`config.mk`:
```
export PLATFORM = ihp-sg13g2
export DESIGN_NAME = contador_updown_param
export DESIGN_NICKNAME = d
export VERILOG_FILES = /design/src/rtl/contador_updown_param.sv
export SDC_FILE = /design/constraint.sdc
export NUM_CORES = 1
export LEC_CHECK = 0
export BUFFER_PORTS_ARGS = -buffer_cell sg13g2_buf_2
export CORE_AREA = 25 25 88 91
export DETAILED_ROUTE_END_ITERATION = 10
export DIE_AREA = 0 0 113 116
export GPL_TIMING_DRIVEN = 0
export HOLD_SLACK_MARGIN = 0.06
export PLACE_DENSITY_LB_ADDON = 0.3
export SETUP_SLACK_MARGIN = 0.1
export SLEW_MARGIN = 10
export SYNTH_ARGS = -nofsm -noshare
export SYNTH_HDL_FRONTEND = slang
export SYNTH_SLANG_ARGS = --single-unit
```
`constraint.sdc`:
```
create_clock -name i_clock -period 1.39 [get_ports i_clock]
set_input_delay 0.139 -clock i_clock [delete_from_list [all_inputs] [get_ports i_clock]]
set_output_delay 0.139 -clock i_clock [all_outputs]
set_load 0.05 [all_outputs]
```
`src/rtl/contador_updown_param.sv`:
```
// ============================================================================
// Module      : contador_updown_param
// Description : Parametrised up/down counter with up, down, ping-pong and
//               stop modes, count enable, a one-cycle terminal-count pulse
//               and optional saturation at the limits.
//               Build macro CONTADOR_CARGA_EN adds the parallel-load ports
//               (i_carga, i_valor_carga) and their logic.
// Revision    : 1.0 - initial release
// ============================================================================
`default_nettype none

module contador_updown_param #(
  parameter int WIDTH      = 4,
  parameter int LIMITE_MIN = 0,
  parameter int LIMITE_MAX = 2**WIDTH-1,
  parameter bit SATURA     = 1'b0
) (
  input  logic             i_clock,
  input  logic             i_reset,
  input  logic             i_habilita,
  input  logic [1:0]       i_modo,
`ifdef CONTADOR_CARGA_EN
  input  logic             i_carga,
  input  logic [WIDTH-1:0] i_valor_carga,
`endif
  output logic [WIDTH-1:0] o_saida,
  output logic             o_direcao,
  output logic             o_fim
);

  localparam logic [WIDTH-1:0] c_MIN = WIDTH'(LIMITE_MIN);
  localparam logic [WIDTH-1:0] c_MAX = WIDTH'(LIMITE_MAX);

  localparam logic [1:0] c_MODO_CRESC  = 2'b00;
  localparam logic [1:0] c_MODO_DECRES = 2'b01;
  localparam logic [1:0] c_MODO_VAIVEM = 2'b10;
  localparam logic [1:0] c_MODO_PARADO = 2'b11;

  logic [WIDTH-1:0] r_saida;
  logic             r_direcao;
  logic             r_fim;

  logic [WIDTH-1:0] w_next_saida;
  logic             w_next_direcao;
  logic             w_next_fim;

  logic             w_pp_sobe;
  logic [WIDTH-1:0] w_pp_alvo;

`ifdef CONTADOR_CARGA_EN
  logic [WIDTH:0]   w_dif_min;
  logic [WIDTH:0]   w_dif_max;
  logic [WIDTH-1:0] w_carga_sat;

  // Clamp the load value into [LIMITE_MIN, LIMITE_MAX]; borrow bits give the
  // out-of-range tests without comparing against constant bounds.
  always_comb begin
    w_dif_min   = {1'b0, i_valor_carga} - {1'b0, c_MIN};
    w_dif_max   = {1'b0, c_MAX} - {1'b0, i_valor_carga};
    w_carga_sat = i_valor_carga;
    if (w_dif_min[WIDTH]) begin
      w_carga_sat = c_MIN;
    end else if (w_dif_max[WIDTH]) begin
      w_carga_sat = c_MAX;
    end
  end
`endif

  // Ping-pong step: keep the current direction unless already sitting on the
  // limit it points at, in which case reverse instead of overflowing.
  always_comb begin
    w_pp_sobe = r_direcao ? (r_saida != c_MAX) : (r_saida == c_MIN);
    w_pp_alvo = w_pp_sobe ? (r_saida + 1'b1) : (r_saida - 1'b1);
  end

  // Next-state selection in priority order: load, enable, mode step.
  always_comb begin
    w_next_saida   = r_saida;
    w_next_direcao = r_direcao;
    w_next_fim     = 1'b0;
`ifdef CONTADOR_CARGA_EN
    if (i_carga) begin
      w_next_saida = w_carga_sat;
      if (i_modo == c_MODO_VAIVEM) begin
        if (w_carga_sat == c_MAX) begin
          w_next_direcao = 1'b0;
        end else if (w_carga_sat == c_MIN) begin
          w_next_direcao = 1'b1;
        end
      end
    end else
`endif
    if (i_habilita) begin
      case (i_modo)
        c_MODO_CRESC: begin
          w_next_direcao = 1'b1;
          if (r_saida != c_MAX) begin
            w_next_saida = r_saida + 1'b1;
            w_next_fim   = ((r_saida + 1'b1) == c_MAX);
          end else if (!SATURA) begin
            // Wrap to the opposite limit; not a terminal-count event.
            w_next_saida = c_MIN;
          end
        end
        c_MODO_DECRES: begin
          w_next_direcao = 1'b0;
          if (r_saida != c_MIN) begin
            w_next_saida = r_saida - 1'b1;
            w_next_fim   = ((r_saida - 1'b1) == c_MIN);
          end else if (!SATURA) begin
            w_next_saida = c_MAX;
          end
        end
        c_MODO_VAIVEM: begin
          w_next_saida = w_pp_alvo;
          if (w_pp_alvo == c_MAX) begin
            w_next_direcao = 1'b0;
            w_next_fim     = 1'b1;
          end else if (w_pp_alvo == c_MIN) begin
            w_next_direcao = 1'b1;
            w_next_fim     = 1'b1;
          end else begin
            w_next_direcao = w_pp_sobe;
          end
        end
        c_MODO_PARADO: begin
          w_next_saida   = r_saida;
          w_next_direcao = r_direcao;
        end
        default: begin
          w_next_saida   = r_saida;
          w_next_direcao = r_direcao;
        end
      endcase
    end
  end

  // State register with asynchronous reset to the lower limit, counting up.
  always_ff @(posedge i_clock or posedge i_reset) begin
    if (i_reset) begin
      r_saida   <= c_MIN;
      r_direcao <= 1'b1;
      r_fim     <= 1'b0;
    end else begin
      r_saida   <= w_next_saida;
      r_direcao <= w_next_direcao;
      r_fim     <= w_next_fim;
    end
  end

  assign o_saida   = r_saida;
  assign o_direcao = r_direcao;
  assign o_fim     = r_fim;

endmodule

`default_nettype wire

```
After elaboration in Yosys (flattened, before gate mapping)

Index checks and enable logic that the tools add are counted.

Register bits: 6
Input port bits: 5
Output and inout bits: 6
Word-level logic and storage cells: 32

Add/sub/neg operators: 2
Equal/unequal tests: 6
Mux-type cells: 14
Bitwise gates (word level): 1
Reduce and logical (&&, ||, !) cells: 6

Operator list:

| operator            | count |
|---|---|
| $logic_not 4->1     | 3 |
| $mux 4              | 3 |
| $pmux 4 s3          | 1 |
| $eq 4x4->1 const B  | 2 |
| $mux 1              | 8 |
| $pmux 1 s3          | 2 |
| $add 4x1->4 const B | 1 |
| $eq 2x2->1 const B  | 2 |
| $ne 4x4->1 const B  | 1 |
| $reduce_bool 4->1   | 1 |
| $sub 4x1->4 const B | 1 |
| $eq 2x1->1 const B  | 1 |
| $logic_not 2->1     | 1 |
| $reduce_and 2->1    | 1 |
| $not 1->1           | 1 |

Depth between registers and ports, before layout

Gate-level depths: netlist of the first run.

Depth in word-level cells: 8
Gate-level depth with buffers: 6
Gate-level depth less buffers: 5

Least setup slack after synthesis of the first run

OpenSTA, ideal clock, no wires.

Path kind: register to register
From: reg r_saida[2] (netlist: o_saida[2])
To: reg r_saida[1] (netlist: o_saida[1])
Setup time: 0.127 ns
Data arrival time: 1.011 ns
Data required time: 1.263 ns
Path slack: 0.252 ns
Stages on the path, launching flop included: 7
Buffers on the path: 1
Clock period less this slack: 1.138 ns
Cell sequence: dfrbpq_1 -> buf_16 -> nand4_1 -> nand3_1 -> mux2_1 -> o21ai_1 -> xnor2_1

Word-level cells in the longest chain between the ends: 4
Elaborated cells between the ends (all ways): 8
Classes of those cells: eq/ne (1); mux (5); reduce/logical (2)

Ends and longest elaborated chain:

| item                                          | line   | RTL |
|---|---|---|
| start, declared                               | 39     | `logic [WIDTH-1:0] r_saida;` |
| start signal, assigned                        | 141    | `r_saida <= c_MIN;` |
| start signal, assigned                        | 145    | `r_saida <= w_next_saida;` |
| $ne 4x4->1 or $logic_not 4->1 (tied branches) | 72, 97 |  |
| $mux 1                                        | 72     | `w_pp_sobe = r_direcao ? (r_saida != c_MAX) : (r_saida == c_MIN);` |
| $mux 4                                        | 73     | `w_pp_alvo = w_pp_sobe ? (r_saida + 1'b1) : (r_saida - 1'b1);` |
| $pmux 4 s3 (*)                                | 94     | `case (i_modo)` |

Every way passes the cells marked *; elsewhere a longest branch is shown, timed or not.
A chain may end at the register's enable or synchronous reset.

Worst setup path in the final report of the first run

Ends and elaborated chain as after synthesis.

==> out/results.ini, run 1 <==
[placed_design]
hpwl_um = 1758
portBuffers = 8
globalplace.congestion = 0.4880
dpl.cell_count = 99

[floorplan]
tap_cells = 0
die_h_um = 116
ioPinCount = 11
start_util_pct = 26.88
rows = 17
die_area_mm2 = 0.01311
core_area_mm2 = 0.004010
chipWidth_um = 113

[outcome]
outcome = complete, no violations

[routing]
firstDrtPassIters = 4
drc = 0
num_vias = 638
wl_per_cell_um = 20.77
drtIter0Drc = 31
viasPerCell = 6.255
wl_um = 2119
ant_nets = 0

[hold_path]
hold_depth = 3
whs_endpoint = o_direcao$_DFFE_PP1P_
hp-class = in -> reg
hp-start = i_modo[0]

[cells_and_area]
layout_commonest_cell = o21ai_1
syn_to_final_growth_pct = 13.97
post-route-util_pct = 30.63
layout_common_cells = o21ai_1 (14), buf_2 (12), inv_1 (8)
multi_input_area_um2 = 595.1
finalNonFillerCells = 102
nNetsFinal = 109
fill_cells = 288
antenna_cells = 0
register_area_um2 = 293.9
drive_gt1_share_pct = 17.65

[setup_path]
rr_worst_depth = 7
end_kind = flip-flop
critPathLaunchType = flip-flop
cp_cell_sequence = buf_16 > buf_1 > o21ai_1 > nand3_1 > mux2_1 > o21ai_1 > xnor2_1
cp_common_cell = o21ai_1
worstPathMaxFanout = 8
slowest_delay_ns = 0.21
startpoint = o_saida[2]$_DFFE_PP0P_
path_class = reg -> reg
r2r_end = o_saida[1]$_DFFE_PP0P_
worstPathRequired_ns = 1.40
critPathSlowestCell = dfrbpq_1
regToRegStartpoint = o_saida[2]$_DFFE_PP0P_
crit_arrival_ns = 1.20
reg2reg_slack_ns = 0.21

[yosys]
yosysWarnings = 1
avgSynthCellArea_um2 = 12.83
synth_seq_cells = 6
synthTopCellsByArea = dfrbpq_1 (27%), o21ai_1 (12%), a21oi_1 (5.1%)
yosysUniqueCellTypes = 22
syn_area_mm2 = 0.001078
netlist.area_leader.share_pct = 27.28
synth-seq-area-share_pct = 27.28
netlist_instances = 84
syn-num-nets = 89
yosys.area.top_type = dfrbpq_1

[pwr]
power_density_mw_per_mm2 = 921.8
leakage_nw = 175.8
vdd.ir_drop.worst_mv = 1.483
power_mw = 1.132

[clocking]
post-cts-setup-buffer-count = 0
cts_resized = 0
insertion_delay_ns = 0.14
clk_pin_slew_ns = 0.04
cts-root-buf = buf_2
htreeDepth = 1
clock_sinks = 6
cts_buffer_depth = 2
cts_tree = done
holdBufCountCts = 0
numCtsBuffers = 3

[timing]
finalCritPeriodShare_pct = 85.09
finalHoldViolCount = 0
min_period_ns = 1.183
slew_headroom_pct = 93.24
tns_ns = 0
max_freq_ghz = 0.8455
slew_viol_final = 0
tightest_slew_ns = 0.1695
setup_viol = 0
finalClockSkew_ns = 0.002137
fanout_violations = 0
rsz0062_at_grt = no

[global_routing]
grt.overflow.total = 0
grt_pass1_vias = 631
grt_pass1_wl_um = 3492
grt_max_degree = 9
antenna_found_initial = 0
grt_util_all_layers_pct = 2.333

[run]
drv_cap = 0

layer usage:
layer / routed length [um] / GRT usage (%) / vias to the layer above
Metal1: - / - / 331
Metal2: 1137 / 5.907 / 294
Metal3: 917 / 3.555 / 13
Metal4: 64 / 0.1055 / 0
Metal5: 0 / 0 / -
worst max path at each step:
stage	end	slack [ns]	cells past startpoint
detailed placement	o_saida[3]$_DFFE_PP0P_	0.22	7
CTS	o_saida[3]$_DFFE_PP0P_	0.21	7
finish	o_saida[1]$_DFFE_PP0P_	0.21	7
global route	o_saida[3]$_DFFE_PP0P_	0.10	7
floorplan	o_saida[1]$_DFFE_PP0P_	0.25	6
global placement	o_saida[3]$_DFFE_PP0P_	0.38	6
cell type report:
class / count / area share (%)
clock buffers: 3 / 2.216
flip-flops and latches: 6 / 23.93
inverters: 8 / 3.545
repair buffers: 15 / 10.04
plain buffers: 7 / 11.82
multi-input cells: 63 / 48.45
report_power, final:
part	total [mW]	switching [mW]	internal, mW
logic	0.694	0.395	0.299
clock network	0.0769	0.0345	0.0422
registers	0.361	0.0383	0.323
total	1.13	0.468	0.665
synth_stat cells (all sizes together):
cell and number:
o21ai 14, inv 8, buf 7, nand2 7, a21oi 6, dfrbpq 6
nor2 6, nor2b 6, a22oi 4, and2 3, nand3 3, nand4 3
nor3 3, nand2b 2, xnor2 2, a221oi 1, and4 1, mux2 1
nand3b 1
worst max-delay path: cells and delay by family (launching register included):
kind	cells	cell delay [ns]
compound gates	2	0.25
xor+xnor	1	0.11
buf+inv	2	0.24
flops	1	0.21
mux	1	0.14
simple gates	1	0.11
metrics by stage:
stage | setup slack (ns) | hold slack (ns) | cell area, um2
after global placement | 0.3840 | 0.3560 | 1150
after floorplan | 0.2522 | 0.2236 | 1078
after detailed placement | 0.2235 | 0.3519 | 1201
final | 0.2073 | 0.2071 | 1228
after global routing | 0.1048 | 0.2176 | 1228
after CTS | 0.2053 | 0.2055 | 1228
flip-flops by register name, summed over array words and instances, names as in the netlist:
| register | flops |
|---|---|
| o_direcao | 1 |
| o_fim | 1 |
| o_saida | 4 |
logic make-up after synthesis:
kind of cell	after synthesis	synth area share, %
buffers and inverters	15	17.51
DFF	6	27.28
and+or+nand+nor	35	28.62
muxes	1	1.684
xor gates and xnor gates	2	2.694
AOI/OAI and AO/OA	25	22.21
(Power assumes the default switching activity.)
==> run 2, diff against run 1 <==
--- a/config.mk
+++ b/config.mk
@@ -12,6 +12,7 @@
 export GPL_TIMING_DRIVEN = 0
 export HOLD_SLACK_MARGIN = 0.06
 export PLACE_DENSITY_LB_ADDON = 0.3
+export REMOVE_ABC_BUFFERS = 1
 export SETUP_SLACK_MARGIN = 0.1
 export SLEW_MARGIN = 10
 export SYNTH_ARGS = -nofsm -noshare
==> out/results.ini, run 2 (synthesis results as in run 1) <==
[outcome]
outcome = complete, no violations

[clocking]
clk_pin_slew_ns = 0.04  ; about the same
cts_tree = done
holdBufCountCts = 0  ; unchanged
numCtsBuffers = 3  ; unchanged
cts_buffer_depth = 2  ; unchanged
htreeDepth = 1  ; unchanged
cts_resized = 0  ; unchanged
cts-root-buf = buf_2
post-cts-setup-buffer-count = 0  ; unchanged
insertion_delay_ns = 0.14  ; about the same
clock_sinks = 6  ; unchanged

[cells_and_area]
fill_cells = 290  ; +0.69%
finalNonFillerCells = 99  ; -2.9%
nNetsFinal = 106  ; -2.8%
antenna_cells = 0  ; unchanged
syn_to_final_growth_pct = 4.714
layout_common_cells = buf_2 (16), o21ai_1 (14), inv_1 (8)
register_area_um2 = 293.9  ; unchanged
multi_input_area_um2 = 595.1  ; unchanged
drive_gt1_share_pct = 17.17  ; -0.48 points
largest_reg_flops = 4  ; unchanged
layout_commonest_cell = buf_2

[timing]
rsz0062_at_grt = no
min_period_ns = 1.155  ; -0.02770 ns
tightest_slew_ns = 0.1664  ; -0.003169 ns
finalClockSkew_ns = 0.001064  ; -0.001073 ns
setup_viol = 0  ; unchanged
slew_viol_final = 0  ; unchanged
finalCritPeriodShare_pct = 83.10  ; -2.0 points
finalHoldViolCount = 0  ; unchanged
slew_headroom_pct = 93.37  ; +0.13 points
tns_ns = 0  ; unchanged
max_freq_ghz = 0.8658  ; +2.4%
fanout_violations = 0  ; unchanged

[routing]
wl_per_cell_um = 22.61  ; +8.8%
drc = 0  ; unchanged
firstDrtPassIters = 4  ; unchanged
num_vias = 612  ; -4.1%
drtIter0Drc = 37  ; +19%
wl_um = 2238  ; +5.6%
viasPerCell = 6.182  ; -1.2%
ant_nets = 0  ; unchanged

[floorplan]
tap_cells = 0  ; unchanged
die_area_mm2 = 0.01311  ; unchanged
chipWidth_um = 113  ; unchanged
die_h_um = 116  ; unchanged
rows = 17  ; unchanged
ioPinCount = 11  ; unchanged
core_area_mm2 = 0.004010  ; unchanged
start_util_pct = 26.88  ; unchanged

[setup_path]
cp_cell_sequence = buf_2 > buf_2 > nand4_1 > nand3_1 > mux2_1 > o21ai_1 > xnor2_1
worstPathMaxFanout = 8  ; unchanged
critPathSlowestCell = dfrbpq_1
cp_common_cell = buf_2
worstPathRequired_ns = 1.41  ; about the same
end_kind = flip-flop
crit_arrival_ns = 1.17  ; -0.03 ns
slowest_delay_ns = 0.18  ; -0.03 ns
path_class = reg -> reg
critPathLaunchType = flip-flop

[pwr]
vdd.ir_drop.worst_mv = 1.526  ; +2.9%
power_density_mw_per_mm2 = 929.1  ; +0.79%
leakage_nw = 182.8  ; +4.0%

[global_routing]
grt.overflow.total = 0  ; unchanged
grt_util_all_layers_pct = 2.450  ; +0.12 points
grt_pass1_wl_um = 3542  ; +1.4%
grt_max_degree = 9  ; unchanged
antenna_found_initial = 0  ; unchanged
grt_pass1_vias = 592  ; -6.2%

[placed_design]
hpwl_um = 1818  ; +3.4%
dpl.cell_count = 96  ; -3.0%
portBuffers = 10  ; +2
globalplace.congestion = 0.4877  ; about the same

[hold_path]
hp-class = in -> reg

[run]
drv_cap = 0  ; unchanged

-- run 2: changes by cell type in the layout (fill, tap and decap cells not counted) --
cell    change
buf_1       -2
buf_16      -1
buf_2       +4
buf_4       -2
buf_8       -2
-- run 2: worst paths after layout --
path / startpoint / endpoint / slack [ns] / cells past startpoint
max: o_saida[1]$_DFFE_PP0P_ / o_saida[1]$_DFFE_PP0P_ / 0.23 / 7
max reg2reg: o_saida[1]$_DFFE_PP0P_ / o_saida[1]$_DFFE_PP0P_ / 0.23 / 7
max in group asynchronous: i_reset / o_saida[1]$_DFFE_PP0P_ / 1.05 / 2
min reg2reg: o_saida[3]$_DFFE_PP0P_ / o_saida[3]$_DFFE_PP0P_ / 0.37 / 2
min in group asynchronous: i_reset / o_saida[0]$_DFFE_PP0P_ / 0.32 / 2
min: i_habilita / o_fim$_DFF_PP0_ / 0.21 / 3
-- run 2: area by class of cell --
class                           count  area share (%)
Multi-Input combinational cell     63           52.73
Sequential cell                     6           26.04
Timing Repair Buffer               19           14.95
Inverter                            8           3.859
Clock buffer                        3           2.412
-- run 2: routing by layer --
metal	GRT usage, %	part of all wire, %	routed length [um]
Metal5	0	0	0
Metal3	3.443	41	917
Metal2	6.681	57	1278
Metal4	0	1.9	43
-- run 2: where the power goes --
| part | switching (mW) | internal (mW) |
|---|---|---|
| Combinational | 0.404 | 0.219 |
| Clock | 0.0389 | 0.0423 |
| Sequential | 0.0214 | 0.323 |
-- run 2: worst max-delay path: cells and delay by family, from the launching register on --
kind            cells  cell delay, ns
xor+xnor            1            0.11
mux                 1            0.17
buf+inv             2            0.24
compound gates      1            0.11
flops               1            0.18
simple gates        2            0.22
-- run 2: through the flow --
stage	power (mW)	hold WS [ns]	setup slack [ns]	area [um2]	util [%]
floorplan	0.7627	0.2236	0.2411	932.6	-
global placement	0.9054	0.3667	0.2842	1023	25.52
detailed placement	0.9486	0.3638	0.1155	1089	27.15
CTS	1.031	0.2115	0.1014	1116	27.83
global route	1.122	0.2290	0.1453	1129	28.14
finish	1.049	0.2118	0.2350	1129	28.14
==> run 3, diff against run 2 <==
--- a/config.mk
+++ b/config.mk
@@ -5,6 +5,7 @@
 export SDC_FILE = /design/constraint.sdc
 export NUM_CORES = 1
 export LEC_CHECK = 0
+export ABC_AREA = 1
 export BUFFER_PORTS_ARGS = -buffer_cell sg13g2_buf_2
 export CORE_AREA = 25 25 88 91
 export DETAILED_ROUTE_END_ITERATION = 10
==> constraint.sdc (replaced) <==
create_clock -name i_clock -period 1.2 [get_ports i_clock]
set_input_delay 0.12 -clock i_clock [delete_from_list [all_inputs] [get_ports i_clock]]
set_output_delay 0.12 -clock i_clock [all_outputs]
set_load 0.05 [all_outputs]
==> out/results.ini, run 3 <==
[yosys]
syn_area_um2 = 936.2  ; -13%
synth_ff_type = dfrbpq_1
synthTopCellsByArea = dfrbpq_1 (31%), nand2_1 (17%), a21oi_1 (8.7%)
netlist_instances = 83  ; -1.2%
yosysMostFrequentCell = nand2_1
synth-seq-area-share_pct = 31.40  ; +4.1 points
yosysWarnings = 1  ; unchanged
synth_seq_cells = 6  ; unchanged
yosys-top-cells-count = nand2_1 (22), inv_1 (11), nor2_1 (10)
yosys.area.top_type = dfrbpq_1
avgSynthCellArea_um2 = 11.28  ; -12%
netlist.area_leader.share_pct = 31.40  ; +4.1 points
yosysUniqueCellTypes = 17  ; -23%

[placed_design]
portBuffers = 10  ; unchanged
hpwl_um = 1593  ; -12%
globalplace.congestion = 0.4721  ; -3.2%

[clocking]
clk_pin_slew_ns = 0.04  ; about the same
holdBufCountCts = 0  ; unchanged
insertion_delay_ns = 0.14  ; about the same
clock_sinks = 6  ; unchanged
cts_buffer_depth = 2  ; unchanged
cts-root-buf = buf_2
htreeDepth = 1  ; unchanged
numCtsBuffers = 3  ; unchanged
cts_tree = done

[pwr]
power_mw = 1.507  ; +44%
leakage_nw = 178.7  ; -2.3%
power_density_mw_per_mm2 = 1261  ; +36%
vdd.ir_drop.worst_mv = 13.04  ; +750%

[cells_and_area]
layout_common_cells = nand2_2 (14), buf_2 (14), inv_1 (11)
drive_gt1_share_pct = 40.38  ; +23 points
largest_reg_flops = 4  ; unchanged
nNetsFinal = 111  ; +4.7%
fill_cells = 290  ; unchanged
antenna_cells = 0  ; unchanged
syn_to_final_growth_pct = 27.71

[floorplan]
tap_cells = 0  ; unchanged
ioPinCount = 11  ; unchanged
core_area_mm2 = 0.004010  ; unchanged
rows = 17  ; unchanged
start_util_pct = 23.35  ; -3.5 points
die_h_um = 116  ; unchanged
chipWidth_um = 113  ; unchanged
die_area_mm2 = 0.01311  ; unchanged

[timing]
whs_ns = 0.1403  ; -0.07146 ns
finalClockSkew_ns = 0.002859  ; +0.001794 ns
min_period_ns = 1.163  ; +0.008072 ns
max_freq_ghz = 0.8598  ; -0.69%
finalCritPeriodShare_pct = 96.93  ; +14 points
rsz0062_at_grt = yes
finalHoldViolCount = 0  ; unchanged
slew_headroom_pct = 93.36  ; about the same
fanout_violations = 0  ; unchanged
setup_viol = 0  ; unchanged
tightest_slew_ns = 0.1664  ; +0.00003195 ns
tns_ns = 0  ; unchanged
slew_viol_final = 0  ; unchanged

[setup_path]
cp_cell_sequence = inv_1 > nand3_1 > nand2_2 > nand2_2 > buf_2 > o21ai_1 > xnor2_1 > a21oi_1
path_class = reg -> reg
crit_arrival_ns = 1.19  ; +0.02 ns
end_kind = flip-flop
slowest_delay_ns = 0.23  ; +0.05 ns
critPathBufInv = 2  ; unchanged
critPathSlowestCell = dfrbpq_1
path_delay_family = simple AND/OR/NAND/NOR gates
worstPathRequired_ns = 1.22  ; -0.19 ns
critPathLaunchType = flip-flop
worstPathMaxFanout = 7  ; -1
cp_common_cell = nand2_2

[global_routing]
metal4_usage_pct = 0  ; unchanged
grt_pass1_wl_um = 3168  ; -11%
grt_pass1_vias = 529  ; -11%
grt.overflow.total = 0  ; unchanged
grt_util_all_layers_pct = 2.168  ; -0.28 points
grt_max_degree = 8  ; -1
antenna_found_initial = 0  ; unchanged
use_metal3_pct = 3.303  ; -0.14 points
grt_most_used_layer = Metal2
grtUsagemetal2_pct = 5.591  ; -1.1 points

[routing]
num_vias = 566  ; -7.5%
wl_per_cell_um = 20.11  ; -11%
firstDrtPassIters = 3  ; -1
drtIter0Drc = 34  ; -8.1%
drc = 0  ; unchanged
viasPerCell = 5.442  ; -12%
ant_nets = 0  ; unchanged
wl_um = 2091  ; -6.6%

[run]
drv_cap = 0  ; unchanged

[outcome]
outcome = complete, no violations

[hold_path]
hp-class = in -> reg

## run 3: changes by cell type after synthesis, sizes merged, moves of 2 or more
| cell | delta |
|---|---|
| and2 | -3 |
| nor2 | +6 |
| o21ai | -11 |
| inv | +4 |
| buf | -7 |
| a21oi | +3 |
| nand2 | +17 |
| nand4 | -3 |
| xnor2 | +2 |
| nor2b | -3 |
| a22oi | -2 |
## run 3: repair_timing
action | CTS | global route
setup endpoints to repair | 5 | 4
setup buffers | 7 | 1
pin swaps | 5 | 5
resized for setup | 10 | 14
## run 3: kinds of logic (layout without fill, tap and decap cells)
logic type	Yosys count	count (layout)	share of synthesized area [%]
buf+inv	12	33	7.171
simple gates	47	47	41.28
xor+xnor	4	4	6.202
compound gates	14	14	13.95
flops	6	6	31.40
## run 3: metal layers
metal / up-vias / routed length (um) / part of all wire, %
Metal1: 310 / - / -
Metal2: 254 / 1237 / 59
Metal3: 2 / 844 / 40
Metal4: 0 / 9 / 0.43
Metal5: - / 0 / 0
## run 3: power by group
group          internal [mW]  switching, mW  total [mW]
sequential             0.389         0.0608       0.450
clock                 0.0489         0.0412      0.0903
combinational          0.354          0.613       0.967
## run 3: layout make-up
cell class                 instances  area [um2]  share of cell area, %
timing repair buffer              18       150.6                  12.59
multi-input combinational         65       647.7                  54.17
clock buffer                       3       27.22                  2.276
sequential                         6       299.4                  25.04
inverter                          12       70.76                  5.918
## run 3: per-stage QoR
step / worst slack (ns) / area (um2) / instances / utilization, %
after floorplan: -0.06914 / 936.2 / 83 / -
after global placement: -0.09331 / 1027 / 93 / 25.61
after detailed placement: -0.07463 / 1027 / 93 / 25.61
after CTS: 0.06140 / 1136 / 103 / 28.33
after global routing: -0.05051 / 1196 / 104 / 29.82
final: 0.03690 / 1196 / 104 / 29.82
## run 3: worst paths after layout
kind                                        start                      to  slack, ns  depth (start not counted)
max                        o_saida[3]$_DFFE_PP0P_  o_saida[1]$_DFFE_PP0P_       0.04                          8
min                                    i_habilita         o_fim$_DFF_PP0_       0.14                          3
max reg2reg                o_saida[3]$_DFFE_PP0P_  o_saida[1]$_DFFE_PP0P_       0.04                          8
min reg2reg                 o_direcao$_DFFE_PP1P_   o_direcao$_DFFE_PP1P_       0.34                          2
max in group asynchronous                 i_reset   o_direcao$_DFFE_PP1P_       0.87                          2
min in group asynchronous                 i_reset  o_saida[0]$_DFFE_PP0P_       0.30                          2
## run 3: worst register-to-register path: cells and delay by family, from the launching register on
kind	cells	stage delay [ns]
AO/OA/AOI/OAI	2	0.17
buffers and inverters	2	0.18
XOR/XNOR	1	0.12
flip-flops	1	0.23
AND/OR/NAND/NOR	3	0.35
